This design was run with a modified .lib file in place of the original IHP SG13G2 PDK's. Gate delays, capacitances and power were changed (see the excerpt below), so these are not the results of the original IHP SG13G2. The PDK's .lef, .gds and wire RC files are unchanged.

## config.mk

```make
export PLATFORM = ihp-sg13g2
export DESIGN_NAME = alu_mc
export DESIGN_NICKNAME = d
export VERILOG_FILES = /design/src/rtl/alu_mc.sv
export SDC_FILE = /design/constraint.sdc
export NUM_CORES = 1
export LEC_CHECK = 0
export ABC_AREA = 1
export BUFFER_PORTS_ARGS = -buffer_cell sg13g2_buf_2
export CORE_MARGIN = 20
export CORE_UTILIZATION = 45
export DETAILED_ROUTE_END_ITERATION = 6
export LIB_FILES = /design/modified/sg13g2_stdcell_typ_1p20V_25C.lib
export PLACE_DENSITY = 0.72
export RECOVER_POWER = 25
export SYNTH_ARGS = -nofsm -noshare
export SYNTH_HDL_FRONTEND = slang
export SYNTH_SLANG_ARGS = --single-unit
```

## constraint.sdc

```tcl
create_clock -name clk -period 4.29 [get_ports clk]
set_input_delay 1.287 -clock clk [delete_from_list [all_inputs] [get_ports clk]]
set_output_delay 1.287 -clock clk [all_outputs]
set_load 0.01 [all_outputs]
```

## src/rtl/alu_mc.sv

```systemverilog
// Multi-cycle ALU: single-cycle logic/arith, iterative MUL and optional DIV.
// Define ALU_DIV_EN to build the restoring divider; otherwise SEL=6 is illegal.
module alu_mc #(
    parameter int WIDTH = 32,
    parameter int CNT_W = $clog2(WIDTH) + 1
) (
    input  logic             clk,
    input  logic             rst_n,
    input  logic             start,
    input  logic [3:0]       SEL,
    input  logic [WIDTH-1:0] X,
    input  logic [WIDTH-1:0] Y,
    output logic [WIDTH-1:0] R,
    output logic [WIDTH-1:0] HI,
    output logic             Z_flag,
    output logic             V_flag,
    output logic             DZ_flag,
    output logic             ERR,
    output logic             busy,
    output logic             done
);

    localparam logic [3:0] OP_ADD  = 4'd0;
    localparam logic [3:0] OP_SUB  = 4'd1;
    localparam logic [3:0] OP_AND  = 4'd2;
    localparam logic [3:0] OP_OR   = 4'd3;
    localparam logic [3:0] OP_SLT  = 4'd4;
    localparam logic [3:0] OP_MUL  = 4'd5;
    localparam logic [3:0] OP_DIV  = 4'd6;
    localparam logic [3:0] OP_NOR  = 4'd7;
    localparam logic [3:0] OP_SLTU = 4'd8;

    typedef enum logic {S_IDLE, S_RUN} state_t;

    state_t               state_q, state_d;
    logic [CNT_W-1:0]     cnt_q, cnt_d;
    logic [2*WIDTH-1:0]   acc_q, acc_d;
    logic [WIDTH-1:0]     opd_q, opd_d;
    logic [WIDTH-1:0]     r_q, r_d, hi_q, hi_d;
    logic                 z_q, z_d, v_q, v_d, dz_q, dz_d, err_q, err_d;
    logic                 done_q, done_d;

    logic [WIDTH-1:0]     sum, dif, s_r, s_hi;
    logic                 s_v, s_dz, s_err;
    logic                 long_op, last;
    logic [WIDTH:0]       mul_add;
    logic [2*WIDTH-1:0]   mul_nxt, step;

    assign sum  = X + Y;
    assign dif  = X - Y;
    assign last = (cnt_q == CNT_W'(WIDTH - 1));

    // Accumulator holds {partial product, remaining multiplier bits}
    assign mul_add = {1'b0, acc_q[2*WIDTH-1:WIDTH]}
                   + (acc_q[0] ? {1'b0, opd_q} : '0);
    assign mul_nxt = {mul_add, acc_q[WIDTH-1:1]};

`ifdef ALU_DIV_EN
    logic               div_q, div_d;
    logic [WIDTH:0]     div_sub;
    logic [2*WIDTH-1:0] div_nxt;

    // Accumulator holds {remainder, dividend bits shifting into quotient}
    assign div_sub = acc_q[2*WIDTH-1:WIDTH-1] - {1'b0, opd_q};
    assign div_nxt = div_sub[WIDTH] ? {acc_q[2*WIDTH-2:0], 1'b0}
                                    : {div_sub[WIDTH-1:0], acc_q[WIDTH-2:0], 1'b1};
    assign step    = div_q ? div_nxt : mul_nxt;
    assign long_op = (SEL == OP_MUL) || ((SEL == OP_DIV) && (Y != '0));
`else
    assign step    = mul_nxt;
    assign long_op = (SEL == OP_MUL);
`endif

    always_comb begin
        s_r   = '0;
        s_hi  = '0;
        s_v   = 1'b0;
        s_dz  = 1'b0;
        s_err = 1'b0;
        case (SEL)
            OP_ADD: begin
                s_r = sum;
                s_v = (X[WIDTH-1] == Y[WIDTH-1]) && (sum[WIDTH-1] != X[WIDTH-1]);
            end
            OP_SUB: begin
                s_r = dif;
                s_v = (X[WIDTH-1] != Y[WIDTH-1]) && (dif[WIDTH-1] != X[WIDTH-1]);
            end
            OP_AND:  s_r = X & Y;
            OP_OR:   s_r = X | Y;
            OP_NOR:  s_r = ~(X | Y);
            OP_SLT:  s_r = {{(WIDTH-1){1'b0}}, $signed(X) < $signed(Y)};
            OP_SLTU: s_r = {{(WIDTH-1){1'b0}}, X < Y};
`ifdef ALU_DIV_EN
            OP_DIV: begin
                s_r  = '1;
                s_hi = X;
                s_dz = 1'b1;
            end
`endif
            default: s_err = 1'b1;
        endcase
    end

    always_ff @(posedge clk) begin
        if (!rst_n) state_q <= S_IDLE;
        else        state_q <= state_d;
    end

    always_comb begin
        state_d = state_q;
        case (state_q)
            S_IDLE:  if (start && long_op) state_d = S_RUN;
            S_RUN:   if (last) state_d = S_IDLE;
            default: state_d = S_IDLE;
        endcase
    end

    always_comb begin
        busy = (state_q == S_RUN);
    end

    always_comb begin
        cnt_d  = cnt_q;
        acc_d  = acc_q;
        opd_d  = opd_q;
        r_d    = r_q;
        hi_d   = hi_q;
        z_d    = z_q;
        v_d    = v_q;
        dz_d   = dz_q;
        err_d  = err_q;
        done_d = 1'b0;
`ifdef ALU_DIV_EN
        div_d  = div_q;
`endif
        if (state_q == S_IDLE && start) begin
            if (long_op) begin
                acc_d = {{WIDTH{1'b0}}, X};
                opd_d = Y;
                cnt_d = '0;
`ifdef ALU_DIV_EN
                div_d = (SEL == OP_DIV);
`endif
            end else begin
                r_d    = s_r;
                hi_d   = s_hi;
                z_d    = (s_r == '0);
                v_d    = s_v;
                dz_d   = s_dz;
                err_d  = s_err;
                done_d = 1'b1;
            end
        end else if (state_q == S_RUN) begin
            acc_d = step;
            cnt_d = cnt_q + CNT_W'(1);
            if (last) begin
                r_d    = step[WIDTH-1:0];
                hi_d   = step[2*WIDTH-1:WIDTH];
                z_d    = (step[WIDTH-1:0] == '0);
                v_d    = 1'b0;
                dz_d   = 1'b0;
                err_d  = 1'b0;
                done_d = 1'b1;
            end
        end
    end

    always_ff @(posedge clk) begin
        if (!rst_n) begin
            cnt_q  <= '0;
            acc_q  <= '0;
            opd_q  <= '0;
            r_q    <= '0;
            hi_q   <= '0;
            z_q    <= 1'b1;
            v_q    <= 1'b0;
            dz_q   <= 1'b0;
            err_q  <= 1'b0;
            done_q <= 1'b0;
`ifdef ALU_DIV_EN
            div_q  <= 1'b0;
`endif
        end else begin
            cnt_q  <= cnt_d;
            acc_q  <= acc_d;
            opd_q  <= opd_d;
            r_q    <= r_d;
            hi_q   <= hi_d;
            z_q    <= z_d;
            v_q    <= v_d;
            dz_q   <= dz_d;
            err_q  <= err_d;
            done_q <= done_d;
`ifdef ALU_DIV_EN
            div_q  <= div_d;
`endif
        end
    end

    assign R       = r_q;
    assign HI      = hi_q;
    assign Z_flag  = z_q;
    assign V_flag  = v_q;
    assign DZ_flag = dz_q;
    assign ERR     = err_q;
    assign done    = done_q;

endmodule

```

## ihp-sg13g2_excerpts/config.mk

```make
# Some lines of ihp-sg13g2/config.mk
# A value set with ?= is a default, which the design's own settings replace.
export DONT_USE_CELLS += \
sg13g2_lgcp_1 \
sg13g2_sighold \
sg13g2_slgcp_1 \
sg13g2_dfrbp_2
export IO_PLACER_V ?= Metal2
export IO_PLACER_H ?= Metal3
export MIN_ROUTING_LAYER    ?= Metal2
export MAX_ROUTING_LAYER    ?= Metal5
```

## ihp-sg13g2_excerpts/tech.lef

```lef
# Some lines of ihp-sg13g2/lef/sg13g2_tech.lef
LAYER Metal1
  TYPE ROUTING ;
  DIRECTION HORIZONTAL ;
  PITCH 0.42 ;
  WIDTH 0.16 ;
END Metal1
LAYER Metal2
  TYPE ROUTING ;
  DIRECTION VERTICAL ;
  PITCH 0.48 ;
  WIDTH 0.20 ;
END Metal2
LAYER Metal3
  TYPE ROUTING ;
  DIRECTION HORIZONTAL ;
  PITCH 0.42 ;
  WIDTH 0.20 ;
END Metal3
LAYER Metal4
  TYPE ROUTING ;
  DIRECTION VERTICAL ;
  PITCH 0.48 ;
  WIDTH 0.20 ;
END Metal4
LAYER Metal5
  TYPE ROUTING ;
  DIRECTION HORIZONTAL ;
  PITCH 0.42 ;
  WIDTH 0.20 ;
END Metal5
# Some lines of ihp-sg13g2/lef/sg13g2_stdcell.lef
SITE CoreSite
  CLASS CORE ;
  SIZE 0.48 BY 3.78 ;
END CoreSite
```

## ihp-sg13g2_excerpts/setRC.tcl

```tcl
# Some lines of ihp-sg13g2/setRC.tcl
# kohm/um and pF/um, for estimates until the routed wires are extracted.
set_layer_rc -layer Metal2 -resistance 2.53519E-03 -capacitance 1.69121E-04
set_layer_rc -layer Metal3 -resistance 1.54329E-03 -capacitance 1.82832E-04
set_layer_rc -layer Metal4 -resistance 6.31424E-04 -capacitance 1.66454E-04
set_layer_rc -layer Metal5 -resistance 6.84051E-04 -capacitance 8.57431E-05
set_wire_rc -signal -resistance 2.07259E-03 -capacitance 1.73072E-04
set_wire_rc -clock -resistance 2.48603E-03 -capacitance 1.44812E-04
```

## ihp-sg13g2_excerpts/modified/cells.lib

```liberty
/* modified .lib (not the original values) */
/* An excerpt, not the whole library; the values are the modified ones that the flow read. Cells:
   for some kinds of gate, the type with the most instances after synthesis of the first run. It
   also covers part of the worst setup path after layout of the first run. Delay tables are given
   for some arcs of that path, cut to the rows and columns near its slews and loads. Further tables
   are examples, with their first few index points only. Other cells, attributes and tables are
   omitted. */
/* /design/modified/sg13g2_stdcell_typ_1p20V_25C.lib (modified) */
library (sg13g2_stdcell_typ_1p20V_25C) {
  delay_model : table_lookup;
  capacitive_load_unit (1,pf);
  leakage_power_unit : "1pW";
  time_unit : "1ns";
  voltage_unit : "1V";
  nom_voltage : 1.2;
  power_lut_template (POWER_7x7ds1) {
    variable_1 : input_transition_time;
    variable_2 : total_output_net_capacitance;
  }
  lu_table_template (TIMING_DELAY_7x7ds1) {
    variable_1 : input_net_transition;
    variable_2 : total_output_net_capacitance;
  }
  power_lut_template (passive_POWER_7x1ds1) {
    variable_1 : input_transition_time;
  }
  cell (sg13g2_a21oi_1) {
    area : 9.072;
    cell_leakage_power : 74.41;
    pin (Y) {
      direction : "output";
      function : "!((A1*A2)+B1)";
      timing () {
        related_pin : "A1";
        timing_sense : negative_unate;
        timing_type : combinational;
        cell_fall (TIMING_DELAY_7x7ds1) {
          index_1 ("0.0186, 0.0966, 0.174");
          index_2 ("0.001, 0.0234, 0.039");
          values ( \
            "0.0315898, 0.107422, 0.158642", \
            "0.0549061, 0.14103, 0.192713", \
            "0.069493, 0.170589, 0.225147" \
          );
        }
      }
      internal_power () {
        related_pin : "B1";
        rise_power (POWER_7x7ds1) {
          index_1 ("0.0186, 0.0966, 0.174");
          index_2 ("0.001, 0.0234");
          values ( \
            "0.00262369, 0.00314717", \
            "0.00255414, 0.00285601", \
            "0.00273431, 0.00276645" \
          );
        }
      }
    }
    pin (A1) {
      direction : "input";
      capacitance : 0.00274267;
    }
    pin (A2) {
      direction : "input";
      capacitance : 0.00277504;
    }
    pin (B1) {
      direction : "input";
      capacitance : 0.00261924;
    }
  }
  cell (sg13g2_and2_1) {
    area : 9.072;
    cell_leakage_power : 114.216;
    pin (X) {
      direction : "output";
      function : "(A*B)";
      timing () {
        related_pin : "A";
        timing_sense : positive_unate;
        timing_type : combinational;
        cell_rise (TIMING_DELAY_7x7ds1) {
          index_1 ("0.0186, 0.0966");
          index_2 ("0.001, 0.0234, 0.039");
          values ( \
            "0.053701, 0.109416, 0.144816", \
            "0.0797746, 0.136278, 0.171616" \
          );
        }
      }
    }
    pin (A) {
      direction : "input";
      capacitance : 0.00254256;
    }
    pin (B) {
      direction : "input";
      capacitance : 0.00253612;
    }
  }
  cell (sg13g2_buf_1) {
    area : 7.2576;
    cell_leakage_power : 92.6663;
    pin (X) {
      direction : "output";
      function : "A";
    }
    pin (A) {
      direction : "input";
      capacitance : 0.00190125;
    }
  }
  cell (sg13g2_buf_2) {
    area : 9.072;
    pin (X) {
      direction : "output";
      function : "A";
      timing () {
        related_pin : "A";
        timing_sense : positive_unate;
        timing_type : combinational;
        cell_rise (TIMING_DELAY_7x7ds1) {
          index_1 ("0.0186, 0.0966");
          index_2 ("0.001, 0.0468, 0.078");
          values ( \
            "0.045976, 0.103486, 0.139373", \
            "0.0766769, 0.135073, 0.170921" \
          );
        }
      }
    }
    pin (A) {
      direction : "input";
      capacitance : 0.00220018;
    }
  }
  cell (sg13g2_dfrbpq_1) {
    area : 48.9888;
    cell_leakage_power : 301.204;
    pin (Q) {
      direction : "output";
      function : "IQ";
      timing () {
        related_pin : "CLK";
        timing_sense : non_unate;
        timing_type : rising_edge;
        cell_rise (TIMING_DELAY_7x7ds1) {
          index_1 ("0.0186, 0.0966");
          index_2 ("0.001, 0.0234, 0.039");
          values ( \
            "0.143807, 0.203832, 0.243682", \
            "0.178372, 0.238926, 0.278883" \
          );
        }
      }
    }
    pin (CLK) {
      direction : "input";
      capacitance : 0.00271429;
      internal_power () {
        rise_power (passive_POWER_7x1ds1) {
          index_1 ("0.0186, 0.0966");
          values ( \
            "0.00706995, 0.00682272" \
          );
        }
      }
    }
    pin (D) {
      direction : "input";
      capacitance : 0.00139123;
    }
    pin (RESET_B) {
      direction : "input";
      capacitance : 0.00498493;
    }
    ff (IQ,IQN) {
      clear : "RESET_B'";
      clocked_on : "CLK";
      next_state : "D";
    }
  }
  cell (sg13g2_inv_1) {
    area : 5.4432;
    cell_leakage_power : 35.9118;
    pin (Y) {
      direction : "output";
      function : "!(A)";
      timing () {
        related_pin : "A";
        timing_sense : negative_unate;
        timing_type : combinational;
        cell_rise (TIMING_DELAY_7x7ds1) {
          index_1 ("0.0186, 0.0966, 0.174");
          index_2 ("0.001, 0.0234, 0.039");
          values ( \
            "0.01748, 0.0721624, 0.108916", \
            "0.0338584, 0.108272, 0.146491", \
            "0.0420404, 0.136876, 0.179551" \
          );
        }
      }
    }
    pin (A) {
      direction : "input";
      capacitance : 0.00295347;
    }
  }
  cell (sg13g2_nand2_1) {
    area : 7.2576;
    cell_leakage_power : 75.5584;
    pin (Y) {
      direction : "output";
      function : "!(A*B)";
    }
    pin (A) {
      direction : "input";
      capacitance : 0.00279935;
    }
    pin (B) {
      direction : "input";
      capacitance : 0.00288878;
    }
  }
  cell (sg13g2_nand3_1) {
    area : 9.072;
    pin (Y) {
      direction : "output";
      function : "!(A*B*C)";
      timing () {
        related_pin : "B";
        timing_sense : negative_unate;
        timing_type : combinational;
        cell_fall (TIMING_DELAY_7x7ds1) {
          index_1 ("0.0186, 0.0966");
          index_2 ("0.001, 0.0234");
          values ( \
            "0.0490496, 0.173552", \
            "0.0729568, 0.20522" \
          );
        }
      }
    }
    pin (A) {
      direction : "input";
      capacitance : 0.00279338;
    }
    pin (B) {
      direction : "input";
      capacitance : 0.00291921;
    }
    pin (C) {
      direction : "input";
      capacitance : 0.00288979;
    }
  }
  cell (sg13g2_nor2_1) {
    area : 7.2576;
    cell_leakage_power : 75.4604;
    pin (Y) {
      direction : "output";
      function : "!(A+B)";
      timing () {
        related_pin : "A";
        timing_sense : negative_unate;
        timing_type : combinational;
        cell_rise (TIMING_DELAY_7x7ds1) {
          index_1 ("0.0186, 0.0966");
          index_2 ("0.001, 0.0234, 0.039");
          values ( \
            "0.0448843, 0.185021, 0.281085", \
            "0.0702033, 0.218323, 0.314709" \
          );
        }
      }
    }
    pin (A) {
      direction : "input";
      capacitance : 0.00395288;
    }
    pin (B) {
      direction : "input";
      capacitance : 0.00379478;
    }
  }
  cell (sg13g2_o21ai_1) {
    area : 9.072;
    cell_leakage_power : 102.578;
    pin (Y) {
      direction : "output";
      function : "!((A1+A2)*B1)";
      timing () {
        related_pin : "A1";
        timing_sense : negative_unate;
        timing_type : combinational;
        cell_rise (TIMING_DELAY_7x7ds1) {
          index_1 ("0.0186, 0.0966");
          index_2 ("0.001, 0.0234");
          values ( \
            "0.0501311, 0.16772", \
            "0.0715112, 0.192024" \
          );
        }
      }
      internal_power () {
        related_pin : "B1";
        rise_power (POWER_7x7ds1) {
          index_1 ("0.0186, 0.0966, 0.174");
          index_2 ("0.001, 0.0234, 0.039");
          values ( \
            "0.00184697, 0.00240706, 0.00239875", \
            "0.00167971, 0.00214965, 0.00219215", \
            "0.00184142, 0.00199189, 0.0021406" \
          );
        }
      }
    }
    pin (A1) {
      direction : "input";
      capacitance : 0.00384357;
    }
    pin (A2) {
      direction : "input";
      capacitance : 0.00380828;
    }
    pin (B1) {
      direction : "input";
      capacitance : 0.00365898;
    }
  }
  cell (sg13g2_or2_1) {
    area : 9.072;
    cell_leakage_power : 117.193;
    pin (X) {
      direction : "output";
      function : "(A+B)";
      timing () {
        related_pin : "A";
        timing_sense : positive_unate;
        timing_type : combinational;
        cell_rise (TIMING_DELAY_7x7ds1) {
          index_1 ("0.0186, 0.0966");
          index_2 ("0.001, 0.0234");
          values ( \
            "0.043966, 0.095426", \
            "0.0729537, 0.124822" \
          );
        }
      }
    }
    pin (A) {
      direction : "input";
      capacitance : 0.00214781;
    }
    pin (B) {
      direction : "input";
      capacitance : 0.00199849;
    }
  }
  cell (sg13g2_tiehi) {
    area : 7.2576;
    cell_leakage_power : 34.259;
    pin (L_HI) {
      direction : "output";
      function : "1";
    }
  }
  cell (sg13g2_xnor2_1) {
    area : 14.5152;
    cell_leakage_power : 114.913;
    pin (Y) {
      direction : "output";
      function : "!(A^B)";
      timing () {
        related_pin : "B";
        timing_sense : non_unate;
        timing_type : combinational;
        cell_rise (TIMING_DELAY_7x7ds1) {
          index_1 ("0.0186, 0.0966");
          index_2 ("0.001, 0.0234, 0.039");
          values ( \
            "0.0443116, 0.169397, 0.254019", \
            "0.0709128, 0.20325, 0.288144" \
          );
        }
      }
    }
    pin (A) {
      direction : "input";
      capacitance : 0.00556557;
    }
    pin (B) {
      direction : "input";
      capacitance : 0.00503743;
    }
  }
}
```

# results with the modified .lib
**Cells and area after synthesis of the first run, for the excerpt's cell types**

Cells by type:

| library cell | number | total area (sq um) |
|---|---|---|
| nand2_1 | 334 | 2424.0 |
| a21oi_1 | 276 | 2503.9 |
| o21ai_1 | 271 | 2458.5 |
| inv_1 | 205 | 1115.9 |
| dfrbpq_1 | 171 | 8377.1 |
| nor2_1 | 129 | 936.2 |
| buf_1 | 80 | 580.6 |
| nand3_1 | 72 | 653.2 |
| and2_1 | 47 | 426.4 |
| xnor2_1 | 9 | 130.6 |
| or2_1 | 2 | 18.1 |
| tiehi | 1 | 7.3 |
| types not in the excerpt (22) | 161 | 1822.9 |
| total | 1758 | 21454.7 |

**Worst setup path after layout of the first run, arc by arc**

Loads are pin plus wire capacitance. Wire resistance can move a delay away from a plain table lookup.

- Path kind: input-to-reg
- Input arrival: 1.2870 ns

Arc by arc:

| library cell | pins | edges | input wire delay (ns) | input transition (ns) | fanout | load capacitance (pF) | cell delay (ns) | arrival at the output (ns) |
|---|---|---|---|---|---|---|---|---|
| buf_2 | A->X | rise->rise | 0.0005 | 0.0010 | 5 | 0.0258 | 0.0698 | 1.3573 |
| xnor2_1 | B->Y | rise->rise | 0.0004 | 0.0504 | 2 | 0.0085 | 0.0978 | 1.4555 |
| a21oi_2 | A1->Y | rise->fall | 0.0000 | 0.0935 | 3 | 0.0151 | 0.0776 | 1.5331 |
| o21ai_1 | A1->Y | fall->rise | 0.0001 | 0.0566 | 3 | 0.0165 | 0.1427 | 1.6759 |
| a21oi_2 | A1->Y | rise->fall | 0.0002 | 0.1437 | 3 | 0.0140 | 0.0874 | 1.7635 |
| o21ai_1 | A1->Y | fall->rise | 0.0002 | 0.0611 | 3 | 0.0160 | 0.1413 | 1.9050 |
| a21oi_2 | A1->Y | rise->fall | 0.0002 | 0.1432 | 3 | 0.0179 | 0.0957 | 2.0009 |
| o21ai_1 | A1->Y | fall->rise | 0.0002 | 0.0691 | 2 | 0.0088 | 0.1056 | 2.1067 |
| a21oi_2 | A1->Y | rise->fall | 0.0001 | 0.0904 | 3 | 0.0160 | 0.0782 | 2.1849 |
| o21ai_1 | A1->Y | fall->rise | 0.0003 | 0.0581 | 2 | 0.0126 | 0.1224 | 2.3076 |
| a21oi_2 | A1->Y | rise->fall | 0.0002 | 0.1209 | 3 | 0.0141 | 0.0822 | 2.3900 |
| o21ai_1 | A1->Y | fall->rise | 0.0001 | 0.0582 | 2 | 0.0120 | 0.1193 | 2.5094 |
| [9 not listed] | n/a | n/a | n/a | n/a | n/a | n/a | n/a | n/a |
| a21oi_1 | A1->Y | rise->fall | 0.0002 | 0.0612 | 1 | 0.0083 | 0.0709 | 3.4665 |
| a21oi_1 | A2->Y | fall->rise | 0.0001 | 0.0568 | 2 | 0.0119 | 0.1071 | 3.5737 |
| nand3_1 | A->Y | rise->fall | 0.0002 | 0.1011 | 1 | 0.0074 | 0.1037 | 3.6776 |
| nor2_1 | A->Y | fall->rise | 0.0001 | 0.0854 | 1 | 0.0036 | 0.0836 | 3.7613 |
| nand3_1 | B->Y | rise->fall | 0.0000 | 0.0578 | 1 | 0.0039 | 0.0777 | 3.8390 |
| inv_1 | A->Y | fall->rise | 0.0000 | 0.0614 | 1 | 0.0034 | 0.0334 | 3.8724 |
| nand3_1 | A->Y | rise->fall | 0.0000 | 0.0255 | 1 | 0.0046 | 0.0630 | 3.9355 |
| inv_1 | A->Y | fall->rise | 0.0000 | 0.0602 | 1 | 0.0059 | 0.0404 | 3.9759 |
| nand3_1 | A->Y | rise->fall | 0.0001 | 0.0327 | 1 | 0.0035 | 0.0587 | 4.0346 |
| inv_1 | A->Y | fall->rise | 0.0000 | 0.0556 | 1 | 0.0038 | 0.0334 | 4.0680 |
| nand3_1 | A->Y | rise->fall | 0.0000 | 0.0259 | 1 | 0.0093 | 0.0892 | 4.1573 |
| a21oi_2 | A1->Y | fall->rise | 0.0001 | 0.0902 | 1 | 0.0022 | 0.0552 | 4.2126 |

- Arrival: 4.2126 ns
- Data required time: 4.4530 ns
- Path slack: 0.2404 ns

# results with the modified .lib
==> flow_results.xml, run 1 <==
<?xml version="1.0" encoding="UTF-8"?>
<metrics>
  <group name="final_layout">
    <metric name="diodes" unit="">0</metric>
    <metric name="design.final.nets" unit="">2243</metric>
    <metric name="layoutNonFillerInstCount" unit="">2181</metric>
    <metric name="flow.area_growth_from_synthesis" unit="%">20.2</metric>
    <metric name="number_of_inserted_filler_cells_in_the_final_layout" unit="">2777</metric>
    <metric name="drive_above_1_share" unit="%">7.89</metric>
  </group>
  <group name="clock_tree">
    <metric name="cts_made_buffers" unit="">49</metric>
    <metric name="cts_num_sinks" unit="">171</metric>
    <metric name="clkLatencyLatePin" unit="ns">0.28</metric>
    <metric name="clockBufferDepth" unit="">3</metric>
    <metric name="path_clk_slew" unit="ns">0.02</metric>
    <metric name="root_buffer" unit="">sg13g2_buf_8</metric>
    <metric name="holdBufCountCts" unit="">0</metric>
    <metric name="cts-htree-levels" unit="">5</metric>
    <metric name="tritoncts" unit="">done</metric>
  </group>
  <group name="placed_design">
    <metric name="dp_slack" unit="ns">-0.0626</metric>
    <metric name="placed_cells_incl_taps" unit="">2108</metric>
    <metric name="place_hpwl" unit="mm">42.6</metric>
    <metric name="routabilityCongestion" unit="">0.521</metric>
    <metric name="port-buffer-count" unit="">139</metric>
  </group>
  <group name="setup_path">
    <metric name="path_delay_family" unit="">compound AO/OA/AOI/OAI gates</metric>
    <metric name="critical_path_required_time" unit="ns">4.45</metric>
    <metric name="crit_fanout" unit="">5</metric>
    <metric name="worst-endpoint-arrival" unit="ns">4.21</metric>
    <metric name="worstPathBufferInverterCount" unit="">5</metric>
    <metric name="end_kind" unit="">flop</metric>
    <metric name="slowest_stage" unit="">sg13g2_o21ai_1</metric>
    <metric name="regToRegSetupSlack" unit="ns">0.81</metric>
    <metric name="setup.worst_path.class" unit="">input port to flop</metric>
    <metric name="cpPeakStageDelay" unit="ns">0.14</metric>
    <metric name="critPathMostFrequentCell" unit="">sg13g2_a21oi_2</metric>
    <metric name="critical_path.startpoint_type" unit="">input port</metric>
  </group>
  <group name="logic_synthesis">
    <metric name="synth.ff_latch_count" unit="">171</metric>
    <metric name="synth_area_leader_cell" unit="">sg13g2_dfrbpq_1</metric>
    <metric name="seq_area_frac_synth" unit="%">39.0</metric>
    <metric name="ranking_of_synthesized_cells_by_instance_count" unit="">sg13g2_nand2_1 (334), sg13g2_a21oi_1 (276), sg13g2_o21ai_1 (271), sg13g2_inv_1 (205), sg13g2_dfrbpq_1 (171)</metric>
    <metric name="share_of_cell_area_taken_by_muxes_after_synthesis" unit="%">0</metric>
    <metric name="synth.cell_area" unit="um^2">21500</metric>
    <metric name="ys.warnings.count" unit="">1</metric>
    <metric name="largest_cells_by_area_after_synthesis" unit="">sg13g2_dfrbpq_1 (39%), sg13g2_a21oi_1 (12%), sg13g2_o21ai_1 (11%)</metric>
    <metric name="synth-main-ff-cell" unit="">sg13g2_dfrbpq_1</metric>
    <metric name="syn_area_per_cell" unit="um^2">12.2</metric>
    <metric name="synth_compound_gate_area_share" unit="%">26.7</metric>
    <metric name="synthSimpleGateAreaFrac" unit="%">25.3</metric>
    <metric name="synth_top_cell_area_share" unit="%">39.0</metric>
    <metric name="synth_most_common_cell" unit="">sg13g2_nand2_1</metric>
    <metric name="xor_xnor_portion_of_the_synthesized_cell_area" unit="%">0.677</metric>
    <metric name="synth_comb_area_leader" unit="">compound AO/OA/AOI/OAI gates</metric>
    <metric name="syn-instance-count" unit="">1758</metric>
    <metric name="yosysUniqueCellTypes" unit="">34</metric>
  </group>
  <group name="global_route">
    <metric name="global_route_wire_length_before_repair" unit="mm">80.8</metric>
    <metric name="grt_antenna_before_repair" unit="">0</metric>
    <metric name="globalRoute.totalOverflow" unit="">0</metric>
    <metric name="number_of_global_route_vias_before_repair" unit="">12300</metric>
    <metric name="grt_start_max_net_pins" unit="">17</metric>
    <metric name="grt_usage" unit="%">10.3</metric>
  </group>
  <group name="pwr">
    <metric name="power.switching_fraction" unit="%">25.7</metric>
    <metric name="sequentialPowerShare" unit="%">43.9</metric>
    <metric name="leakage" unit="nW">891</metric>
    <metric name="power_density" unit="nW/um^2">125</metric>
    <metric name="vdd_drop_max" unit="mV">4.28</metric>
    <metric name="share_clk_of_total_power" unit="%">44.1</metric>
    <metric name="pwr-share-comb" unit="%">12.0</metric>
    <metric name="cell_internal_pwr" unit="mW">2.39</metric>
    <metric name="p_sw" unit="mW">0.827</metric>
    <metric name="power" unit="mW">3.22</metric>
  </group>
  <group name="sta">
    <metric name="timing_worst_slew_pin_value" unit="ns">0.338</metric>
    <metric name="max_fanout_violation_count" unit="">1</metric>
    <metric name="finalCriticalPeriod" unit="ns">4.05</metric>
    <metric name="setup_ws" unit="ns">0.240</metric>
    <metric name="max_freq" unit="MHz">247</metric>
    <metric name="worst_clock_skew" unit="ns">0.0124</metric>
    <metric name="count_of_final_max_slew_check_failures" unit="">0</metric>
    <metric name="finalHoldViolCount" unit="">0</metric>
    <metric name="maxSlewHeadroom" unit="%">86.5</metric>
    <metric name="fin_crit_sh" unit="%">94.4</metric>
    <metric name="finalSetupViolCount" unit="">0</metric>
  </group>
  <group name="die">
    <metric name="die_width" unit="um">258</metric>
    <metric name="die_area" unit="um^2">66700</metric>
    <metric name="well_tap_count" unit="">0</metric>
    <metric name="number_of_rows_created_at_floorplan" unit="">57</metric>
    <metric name="chipHeight" unit="um">258</metric>
    <metric name="floorplan.io_pins" unit="">141</metric>
    <metric name="start_util" unit="%">45.7</metric>
    <metric name="placeable_area" unit="um^2">47000</metric>
  </group>
  <group name="drt">
    <metric name="drt-total-wl" unit="mm">53.0</metric>
    <metric name="avgViaCountPerCell" unit="">5.87</metric>
    <metric name="via_count" unit="">12800</metric>
    <metric name="detail-route-antenna-nets" unit="">0</metric>
    <metric name="drt_first_iter_violations" unit="">805</metric>
    <metric name="wl_per_cell" unit="um">24.3</metric>
    <metric name="drc_violations_left" unit="">0</metric>
    <metric name="drt-pass1-iter-count" unit="">4</metric>
  </group>
  <group name="job">
    <metric name="max_cap_viol_count" unit="">0</metric>
  </group>
  <group name="outcome">
    <metric name="outcome" unit="">finished, violations left</metric>
    <metric name="failed_checks" unit="">max-fanout violations</metric>
  </group>
  <group name="worst_hold_path">
    <metric name="holdCritPathClass" unit="">flop to flop</metric>
  </group>
</metrics>
[power groups by stage]
stage          sequential, mW  combinational, mW  clock [mW]
6_report                 1.41              0.386        1.42
5_1_grt                  1.42              0.431        1.50
4_1_cts                  1.41              0.374        1.43
3_5_place_dp             1.43              0.371           0
3_3_place_gp             1.42              0.363           0
2_1_floorplan            1.42              0.245           0
[cell type report]
| type | count | area, um^2 | share of cell area (%) |
|---|---|---|---|
| flip-flops and latches | 171 | 8380 | 32.5 |
| inverters | 207 | 1130 | 4.38 |
| clock inverters | 11 | 59.9 | 0.232 |
| tie cells | 172 | 1250 | 4.84 |
| clock buffers | 49 | 1500 | 5.83 |
| repair buffers | 275 | 2140 | 8.30 |
| multi-input cells | 1296 | 11300 | 43.9 |
[registers in the layout (all words and copies together), names as in the netlist]
name and flops:
busy 1, HI 32, Z_flag 1, opd_q 32
acc_q 64, R 32, V_flag 1, done 1
cnt_q 6, ERR 1
[per-layer routing]
layer	track usage (%)	up-vias	routed length [um]
Metal1	-	6626	-
Metal2	24.7	5705	25800
Metal3	17.0	471	24000
Metal4	0.510	8	3170
Metal5	0	-	59
[through the flow]
stage	hold WS, ns	util [%]	setup TNS [ns]	instance area [um^2]
2_1_floorplan	0.239	-	0	22700
3_3_place_gp	0.247	51.5	0	24200
3_5_place_dp	0.248	51.5	-0.0626	24200
4_1_cts	0.254	54.9	0	25800
5_1_grt	0.261	54.9	-0.0145	25800
6_report	0.249	54.9	0	25800
[cell usage in the layout, fill, tap and decap left out]
master / synthesis / layout
sg13g2_a21o_1: 11 / 11
sg13g2_a21oi_1: 276 / 272
sg13g2_a21oi_2: 23 / 27
sg13g2_a221oi_1: 9 / 9
sg13g2_a22oi_1: 15 / 15
sg13g2_and2_1: 47 / 47
sg13g2_and3_1: 1 / 1
sg13g2_buf_1: 80 / 195
sg13g2_buf_16: 1 / 16
sg13g2_buf_2: 0 / 80
sg13g2_buf_8: 0 / 33
sg13g2_dfrbpq_1: 171 / 171
sg13g2_inv_1: 205 / 216
sg13g2_inv_2: 2 / 2
sg13g2_nand2_1: 334 / 333
sg13g2_nand2_2: 7 / 8
sg13g2_nand2b_1: 34 / 34
sg13g2_nand2b_2: 1 / 1
sg13g2_nand3_1: 72 / 72
sg13g2_nand3b_1: 4 / 4
sg13g2_nand4_1: 9 / 9
sg13g2_nor2_1: 129 / 128
sg13g2_nor2_2: 2 / 3
sg13g2_nor2b_1: 25 / 25
sg13g2_nor2b_2: 1 / 1
sg13g2_nor3_1: 3 / 3
sg13g2_nor4_1: 8 / 8
sg13g2_o21ai_1: 271 / 271
sg13g2_or2_1: 2 / 2
sg13g2_or2_2: 1 / 1
sg13g2_or3_1: 1 / 1
sg13g2_tiehi: 1 / 171
sg13g2_tielo: 1 / 1
sg13g2_xnor2_1: 9 / 9
sg13g2_xor2_1: 1 / 1
[final timing paths]
kind / cells after the start / start / to
max: 33 / X[1] / Z_flag$_SDFFE_PN1P_
min: 2 / HI[8]$_SDFFE_PN0P_ / HI[8]$_SDFFE_PN0P_
max reg2reg: 36 / acc_q[0]$_SDFFE_PN0P_ / HI[31]$_SDFFE_PN0P_
min reg2reg: 2 / HI[8]$_SDFFE_PN0P_ / HI[8]$_SDFFE_PN0P_
[logic make-up after synthesis]
logic type,Yosys count
simple gates,681
compound gates,605
flops,171
other cells,2
buf+inv,289
xor+xnor,10
[tightest hold or removal path: cells and delay by family (launching register included)]
kind               cells  cell delay, ns
AOI/OAI and AO/OA      1            0.03
DFF                    1            0.15
and+or+nand+nor        1            0.04
[what timing repair did]
| action | CTS | global route |
|---|---|---|
| endpoints found under the setup margin | 0 | 8 |
| setup buffers | 0 | 13 |
| gates resized for setup | 0 | 6 |
| endpoints found under the hold margin | 0 | 0 |
Note: power is estimated with default switching activity, not from simulation.
==> run 2: changes to the inputs <==
==> constraint.sdc (replaced) <==
create_clock -name clk -period 4.2 [get_ports clk]
set_input_delay 1.26 -clock clk [delete_from_list [all_inputs] [get_ports clk]]
set_output_delay 1.26 -clock clk [all_outputs]
set_load 0.01 [all_outputs]
# results with the modified .lib
==> run 2 against run 1 <==
  * The flow still finishes with violations (max-fanout violations)
  * Sequential share of layout area barely moved
  * Critical path type unchanged
  * Largest power group is now sequential cells
  * Highest routed layer unchanged
  * Non-clock buffer count rose by 1
  * Register-to-register slack got worse by 0.09 ns
  * First-iteration DRC count fell by 3.9%
  * Worst setup slack got worse by 0.0081 ns
  * Clock-buffer cell count did not move
  * Routed wire length fell by 0.86%
==> flow_results.xml, run 2 (synthesis results as in run 1) <==
<?xml version="1.0" encoding="UTF-8"?>
<metrics>
  <group name="final_layout">
    <metric name="design.final.nets" unit="">2244</metric>
    <metric name="final_common_cell" unit="">sg13g2_nand2_1</metric>
    <metric name="drive_above_1_share" unit="%">8.25</metric>
    <metric name="largest_register" unit="">acc_q</metric>
    <metric name="largest_reg_flops" unit="">64</metric>
    <metric name="diodes" unit="">0</metric>
    <metric name="final_standard_cell_utilization_of_the_core" unit="%">55.0</metric>
    <metric name="flow.area_growth_from_synthesis" unit="%">20.3</metric>
    <metric name="layoutNonFillerInstCount" unit="">2182</metric>
    <metric name="final_cell_mix" unit="">sg13g2_nand2_1 (333), sg13g2_o21ai_1 (271), sg13g2_a21oi_1 (268)</metric>
  </group>
  <group name="global_route">
    <metric name="number_of_global_route_vias_before_repair" unit="">12400</metric>
    <metric name="grt_start_max_net_pins" unit="">17</metric>
    <metric name="globalRoute.totalOverflow" unit="">0</metric>
    <metric name="global_route_wire_length_before_repair" unit="mm">80.6</metric>
    <metric name="grt_antenna_before_repair" unit="">0</metric>
    <metric name="grt_usage" unit="%">10.3</metric>
  </group>
  <group name="die">
    <metric name="die_width" unit="um">258</metric>
    <metric name="die_area" unit="um^2">66700</metric>
    <metric name="start_util" unit="%">45.7</metric>
    <metric name="number_of_rows_created_at_floorplan" unit="">57</metric>
    <metric name="well_tap_count" unit="">0</metric>
    <metric name="placeable_area" unit="um^2">47000</metric>
    <metric name="floorplan.io_pins" unit="">141</metric>
    <metric name="chipHeight" unit="um">258</metric>
  </group>
  <group name="job">
    <metric name="max_cap_viol_count" unit="">0</metric>
  </group>
  <group name="drt">
    <metric name="avgViaCountPerCell" unit="">5.84</metric>
    <metric name="detail-route-antenna-nets" unit="">0</metric>
    <metric name="wl_per_cell" unit="um">24.1</metric>
    <metric name="drt-pass1-iter-count" unit="">5</metric>
    <metric name="drt-total-wl" unit="mm">52.5</metric>
    <metric name="drt_first_iter_violations" unit="">774</metric>
    <metric name="via_count" unit="">12700</metric>
    <metric name="drc_violations_left" unit="">0</metric>
  </group>
  <group name="pwr">
    <metric name="p_sw" unit="mW">0.825</metric>
    <metric name="share_clk_of_total_power" unit="%">43.7</metric>
    <metric name="vdd_drop_max" unit="mV">3.59</metric>
    <metric name="power.switching_fraction" unit="%">25.2</metric>
    <metric name="leakage" unit="nW">889</metric>
    <metric name="pwr-share-comb" unit="%">12.1</metric>
    <metric name="power_density" unit="nW/um^2">127</metric>
    <metric name="cell_internal_pwr" unit="mW">2.44</metric>
    <metric name="sequentialPowerShare" unit="%">44.2</metric>
  </group>
  <group name="sta">
    <metric name="finalSetupViolCount" unit="">0</metric>
    <metric name="tns" unit="ns">0</metric>
    <metric name="setup_ws" unit="ns">0.232</metric>
    <metric name="worst_clock_skew" unit="ns">0.00907</metric>
    <metric name="timing.hold.ws" unit="ns">0.248</metric>
    <metric name="max_fanout_violation_count" unit="">1</metric>
    <metric name="max_freq" unit="MHz">252</metric>
    <metric name="finalHoldViolCount" unit="">0</metric>
    <metric name="maxSlewHeadroom" unit="%">83.8</metric>
    <metric name="fin_crit_sh" unit="%">94.5</metric>
    <metric name="timing_worst_slew_pin_value" unit="ns">0.407</metric>
    <metric name="finalCriticalPeriod" unit="ns">3.97</metric>
    <metric name="count_of_final_max_slew_check_failures" unit="">0</metric>
  </group>
  <group name="setup_path">
    <metric name="crit_fanout" unit="">4</metric>
    <metric name="critPathMostFrequentCell" unit="">sg13g2_nand2_1</metric>
    <metric name="critical_path.startpoint_type" unit="">input port</metric>
    <metric name="end_kind" unit="">flop</metric>
    <metric name="path_delay_family" unit="">simple AND/OR/NAND/NOR gates</metric>
    <metric name="slowest_stage" unit="">sg13g2_nand3_1</metric>
    <metric name="worstPathBufferInverterCount" unit="">7</metric>
    <metric name="timing.critical_path.depth" unit="">40</metric>
    <metric name="ff2ff_path_depth" unit="">36</metric>
    <metric name="worst-endpoint-arrival" unit="ns">4.14</metric>
    <metric name="cpPeakStageDelay" unit="ns">0.12</metric>
    <metric name="critical_path_required_time" unit="ns">4.37</metric>
    <metric name="setup.worst_path.class" unit="">input port to flop</metric>
  </group>
  <group name="placed_design">
    <metric name="routabilityCongestion" unit="">0.521</metric>
    <metric name="port-buffer-count" unit="">139</metric>
    <metric name="place_hpwl" unit="mm">42.9</metric>
    <metric name="placed_cells_incl_taps" unit="">2121</metric>
    <metric name="dp_slack" unit="ns">-0.0717</metric>
  </group>
  <group name="clock_tree">
    <metric name="tritoncts" unit="">done</metric>
    <metric name="root_buffer" unit="">sg13g2_buf_8</metric>
    <metric name="clockBufferDepth" unit="">3</metric>
    <metric name="cts_num_sinks" unit="">171</metric>
    <metric name="path_clk_slew" unit="ns">0.03</metric>
    <metric name="cts-htree-levels" unit="">5</metric>
    <metric name="clkLatencyLatePin" unit="ns">0.28</metric>
    <metric name="holdBufCountCts" unit="">0</metric>
    <metric name="cts_made_buffers" unit="">49</metric>
  </group>
  <group name="worst_hold_path">
    <metric name="holdCritPathClass" unit="">flop to flop</metric>
    <metric name="timing.hold.worst_path_depth" unit="">2</metric>
  </group>
  <group name="outcome">
    <metric name="failed_checks" unit="">max-fanout violations</metric>
    <metric name="outcome" unit="">finished, violations left</metric>
  </group>
</metrics>
run 2: cell types whose count changed in the layout (fill, tap and decap cells not counted), sizes merged:
| cell | delta |
|---|---|
| buf | +1 |
run 2: final cells by class:
cell class,count,area [um^2]
flip-flops and latches,171,8380
fillers,2804,21100
tie cells,172,1250
inverters,207,1130
repair buffers,276,2150
clock buffers,49,1500
multi-input cells,1296,11300
clock inverters,11,59.9
run 2: power by group through the flow:
stage                     sequential [mW]  clock [mW]  combinational (mW)
after floorplan                      1.46           0               0.250
after global placement               1.46           0               0.375
after detailed placement             1.46           0               0.381
after CTS                            1.45        1.44               0.384
after global routing                 1.45        1.51               0.441
final                                1.45        1.43               0.394
run 2: worst register-to-register path: cells and delay by family (launching register included):
| family | cells | stage delay, ns |
|---|---|---|
| AND/OR/NAND/NOR | 17 | 1.34 |
| flip-flops | 1 | 0.19 |
| buffers and inverters | 1 | 0.11 |
| AO/OA/AOI/OAI | 18 | 1.71 |
run 2: through the flow:
stage	instance area [um^2]	total power, mW
4_1_cts	25900	3.27
2_1_floorplan	22700	1.71
3_5_place_dp	24300	1.84
5_1_grt	25800	3.40
6_report	25800	3.27
3_3_place_gp	24300	1.83
run 2: metal layers:
| metal | vias to the layer above | share of wire, % | routed length [um] | track usage, % |
|---|---|---|---|---|
| Metal3 | 407 | 46 | 24000 | 17.2 |
| Metal4 | 2 | 5.1 | 2700 | 0.340 |
| Metal1 | 6623 | - | - | - |
| Metal5 | - | 0.032 | 17 | 0 |
| Metal2 | 5706 | 49 | 25900 | 24.5 |
run 2: final timing paths:
path                                            start                  end  slack [ns]
worst max-delay path                             X[2]  Z_flag$_SDFFE_PN1P_        0.23
worst min-delay path               HI[0]$_SDFFE_PN0P_   HI[0]$_SDFFE_PN0P_        0.25
worst max register to register  acc_q[0]$_SDFFE_PN0P_  HI[31]$_SDFFE_PN0P_        0.72
worst min register to register     HI[0]$_SDFFE_PN0P_   HI[0]$_SDFFE_PN0P_        0.25
run 2: repair_timing:
| item | in CTS | in global routing |
|---|---|---|
| setup buffers | 0 | 1 |
| gates resized for setup | 0 | 11 |
| endpoints found under the setup margin | 0 | 6 |
==> run 3: changes to the inputs <==
==> constraint.sdc (replaced) <==
create_clock -name clk -period 4.9 [get_ports clk]
set_input_delay 1.47 -clock clk [delete_from_list [all_inputs] [get_ports clk]]
set_output_delay 1.47 -clock clk [all_outputs]
set_load 0.01 [all_outputs]
# results with the modified .lib
==> run 3 against run 2 <==
  * The run still ends with max-fanout violations unresolved
  * Critical path depth down 8
  * Via count down 0.63%
  * Combinational power down 17%
  * Clock skew down 0.0036 ns
  * Critical endpoint unchanged
  * Clock-buffer cell count unchanged
  * Power down 15%
  * Critical path type unchanged
  * Clock power down 15%
  * Routed wire length down 1.4%
==> flow_results.xml, run 3 (synthesis results as in run 1) <==
<?xml version="1.0" encoding="UTF-8"?>
<metrics>
  <group name="final_layout">
    <metric name="diodes" unit="">0</metric>
    <metric name="final_cell_mix" unit="">sg13g2_nand2_1 (334), sg13g2_a21oi_1 (276), sg13g2_o21ai_1 (271)</metric>
    <metric name="layoutNonFillerInstCount" unit="">2153</metric>
    <metric name="largest_register" unit="">acc_q</metric>
    <metric name="design.final.nets" unit="">2215</metric>
    <metric name="final_common_cell" unit="">sg13g2_nand2_1</metric>
    <metric name="final_standard_cell_utilization_of_the_core" unit="%">54.4</metric>
    <metric name="largest_reg_flops" unit="">64</metric>
    <metric name="drive_above_1_share" unit="%">7.99</metric>
    <metric name="layout.cell_area.non_filler" unit="um^2">25600</metric>
    <metric name="number_of_inserted_filler_cells_in_the_final_layout" unit="">2803</metric>
    <metric name="flow.area_growth_from_synthesis" unit="%">19.1</metric>
  </group>
  <group name="clock_tree">
    <metric name="path_clk_slew" unit="ns">0.02</metric>
    <metric name="root_buffer" unit="">sg13g2_buf_8</metric>
    <metric name="cts_made_buffers" unit="">49</metric>
    <metric name="tritoncts" unit="">done</metric>
    <metric name="cts-htree-levels" unit="">5</metric>
    <metric name="clkLatencyLatePin" unit="ns">0.28</metric>
    <metric name="clockBufferDepth" unit="">3</metric>
    <metric name="holdBufCountCts" unit="">0</metric>
    <metric name="post-cts-setup-buffers" unit="">0</metric>
    <metric name="post_cts_resized" unit="">0</metric>
    <metric name="cts_num_sinks" unit="">171</metric>
  </group>
  <group name="setup_path">
    <metric name="cp-endpoint" unit="">Z_flag$_SDFFE_PN1P_</metric>
    <metric name="critical_path.startpoint_type" unit="">input port</metric>
    <metric name="crit_fanout" unit="">6</metric>
    <metric name="cpPeakStageDelay" unit="ns">0.19</metric>
    <metric name="ff2ff_path_depth" unit="">37</metric>
    <metric name="worst-endpoint-arrival" unit="ns">4.63</metric>
    <metric name="critical_path_required_time" unit="ns">5.07</metric>
    <metric name="reg2reg_from" unit="">acc_q[0]$_SDFFE_PN0P_</metric>
    <metric name="end_kind" unit="">flop</metric>
    <metric name="start_point_of_the_critical_path" unit="">X[1]</metric>
    <metric name="critPathMostFrequentCell" unit="">sg13g2_a21oi_2</metric>
    <metric name="slowest_stage" unit="">sg13g2_xnor2_1</metric>
    <metric name="regToRegSetupSlack" unit="ns">1.22</metric>
    <metric name="setup.worst_path.class" unit="">input port to flop</metric>
    <metric name="timing.rr.end" unit="">HI[31]$_SDFFE_PN0P_</metric>
  </group>
  <group name="pwr">
    <metric name="cell_internal_pwr" unit="mW">2.09</metric>
    <metric name="pwr-share-comb" unit="%">11.7</metric>
    <metric name="share_clk_of_total_power" unit="%">43.8</metric>
    <metric name="power_density" unit="nW/um^2">109</metric>
    <metric name="leakage" unit="nW">897</metric>
    <metric name="sequentialPowerShare" unit="%">44.5</metric>
    <metric name="vdd_drop_max" unit="mV">4.31</metric>
    <metric name="p_sw" unit="mW">0.697</metric>
    <metric name="power.switching_fraction" unit="%">25.0</metric>
  </group>
  <group name="drt">
    <metric name="via_count" unit="">12700</metric>
    <metric name="drc_violations_left" unit="">0</metric>
    <metric name="avgViaCountPerCell" unit="">5.88</metric>
    <metric name="drt_first_iter_violations" unit="">738</metric>
    <metric name="wl_per_cell" unit="um">24.1</metric>
    <metric name="drt-pass1-iter-count" unit="">5</metric>
    <metric name="drt-total-wl" unit="mm">51.8</metric>
    <metric name="detail-route-antenna-nets" unit="">0</metric>
  </group>
  <group name="sta">
    <metric name="setup_ws" unit="ns">0.433</metric>
    <metric name="maxSlewHeadroom" unit="%">86.6</metric>
    <metric name="max_fanout_violation_count" unit="">1</metric>
    <metric name="tns" unit="ns">0</metric>
    <metric name="grt_setup_unrepaired" unit="">no</metric>
    <metric name="fin_crit_sh" unit="%">91.2</metric>
    <metric name="worst_clock_skew" unit="ns">0.00552</metric>
    <metric name="timing_worst_slew_pin_value" unit="ns">0.336</metric>
    <metric name="finalHoldViolCount" unit="">0</metric>
    <metric name="max_freq" unit="MHz">224</metric>
    <metric name="finalSetupViolCount" unit="">0</metric>
    <metric name="count_of_final_max_slew_check_failures" unit="">0</metric>
    <metric name="finalCriticalPeriod" unit="ns">4.47</metric>
  </group>
  <group name="die">
    <metric name="start_util" unit="%">45.7</metric>
    <metric name="placeable_area" unit="um^2">47000</metric>
    <metric name="well_tap_count" unit="">0</metric>
    <metric name="chipHeight" unit="um">258</metric>
    <metric name="die_width" unit="um">258</metric>
    <metric name="die_area" unit="um^2">66700</metric>
    <metric name="floorplan.io_pins" unit="">141</metric>
    <metric name="number_of_rows_created_at_floorplan" unit="">57</metric>
  </group>
  <group name="placed_design">
    <metric name="placed_cells_incl_taps" unit="">2093</metric>
    <metric name="dpl-instance-area" unit="um^2">24100</metric>
    <metric name="dp_slack" unit="ns">0.242</metric>
    <metric name="routabilityCongestion" unit="">0.518</metric>
    <metric name="place_hpwl" unit="mm">42.2</metric>
    <metric name="port-buffer-count" unit="">139</metric>
  </group>
  <group name="global_route">
    <metric name="globalRoute.totalOverflow" unit="">0</metric>
    <metric name="global_route_wire_length_before_repair" unit="mm">79.3</metric>
    <metric name="grt_start_max_net_pins" unit="">17</metric>
    <metric name="grt_antenna_before_repair" unit="">0</metric>
    <metric name="grt_usage" unit="%">10.2</metric>
    <metric name="number_of_global_route_vias_before_repair" unit="">12200</metric>
  </group>
  <group name="worst_hold_path">
    <metric name="holdCritPathClass" unit="">flop to flop</metric>
  </group>
  <group name="outcome">
    <metric name="failed_checks" unit="">max-fanout violations</metric>
    <metric name="outcome" unit="">finished, violations left</metric>
  </group>
  <group name="job">
    <metric name="max_cap_viol_count" unit="">0</metric>
  </group>
</metrics>
-- run 3: cell count changes in the layout (fill, tap and decap cells not counted), sizes merged --
cell / delta
buf: -29
-- run 3: worst min path at each step --
stage / start / depth (start not counted) / end
3_5_place_dp: HI[5]$_SDFFE_PN0P_ / 2 / HI[5]$_SDFFE_PN0P_
6_report: HI[6]$_SDFFE_PN0P_ / 2 / HI[6]$_SDFFE_PN0P_
4_1_cts: HI[5]$_SDFFE_PN0P_ / 2 / HI[5]$_SDFFE_PN0P_
2_1_floorplan: acc_q[25]$_SDFFE_PN0P_ / 2 / acc_q[25]$_SDFFE_PN0P_
3_3_place_gp: HI[8]$_SDFFE_PN0P_ / 2 / HI[8]$_SDFFE_PN0P_
5_1_grt: HI[17]$_SDFFE_PN0P_ / 2 / HI[17]$_SDFFE_PN0P_
-- run 3: worst max-delay path: cells and delay by family --
kind / cells / cell delay [ns]
xor+xnor: 1 / 0.19
compound gates: 23 / 2.43
simple gates: 7 / 0.47
buf+inv: 1 / 0.07
-- run 3: power groups by stage --
stage               registers, mW  logic (mW)  clock network, mW
floorplan                    1.25       0.214                  0
global placement             1.25       0.315                  0
detailed placement           1.25       0.321                  0
CTS                          1.24       0.323               1.23
global route                 1.24       0.367               1.30
finish                       1.24       0.327               1.22
-- run 3: layout make-up --
type                            instances  area, um^2  area share [%]
Multi-Input combinational cell       1296       11300            44.2
Sequential cell                       171        8380            32.8
Timing Repair Buffer                  247        1950            7.62
Clock buffer                           49        1500            5.88
Tie cell                              172        1250            4.88
Inverter                              207        1130            4.42
Clock inverter                         11        59.9           0.234
-- run 3: per-stage QoR --
step           hold WS [ns]  power [mW]
6_report              0.249        2.79
5_1_grt               0.264        2.91
4_1_cts               0.255        2.80
3_5_place_dp          0.248        1.57
3_3_place_gp          0.247        1.56
2_1_floorplan         0.239        1.46
-- run 3: routing by layer --
metal   vias up  wire, um  track usage, %
Metal5        -        44               0
Metal1     6570         -               -
Metal4        6      2890           0.425
Metal2     5638     25500            24.1
Metal3      444     23400            16.8
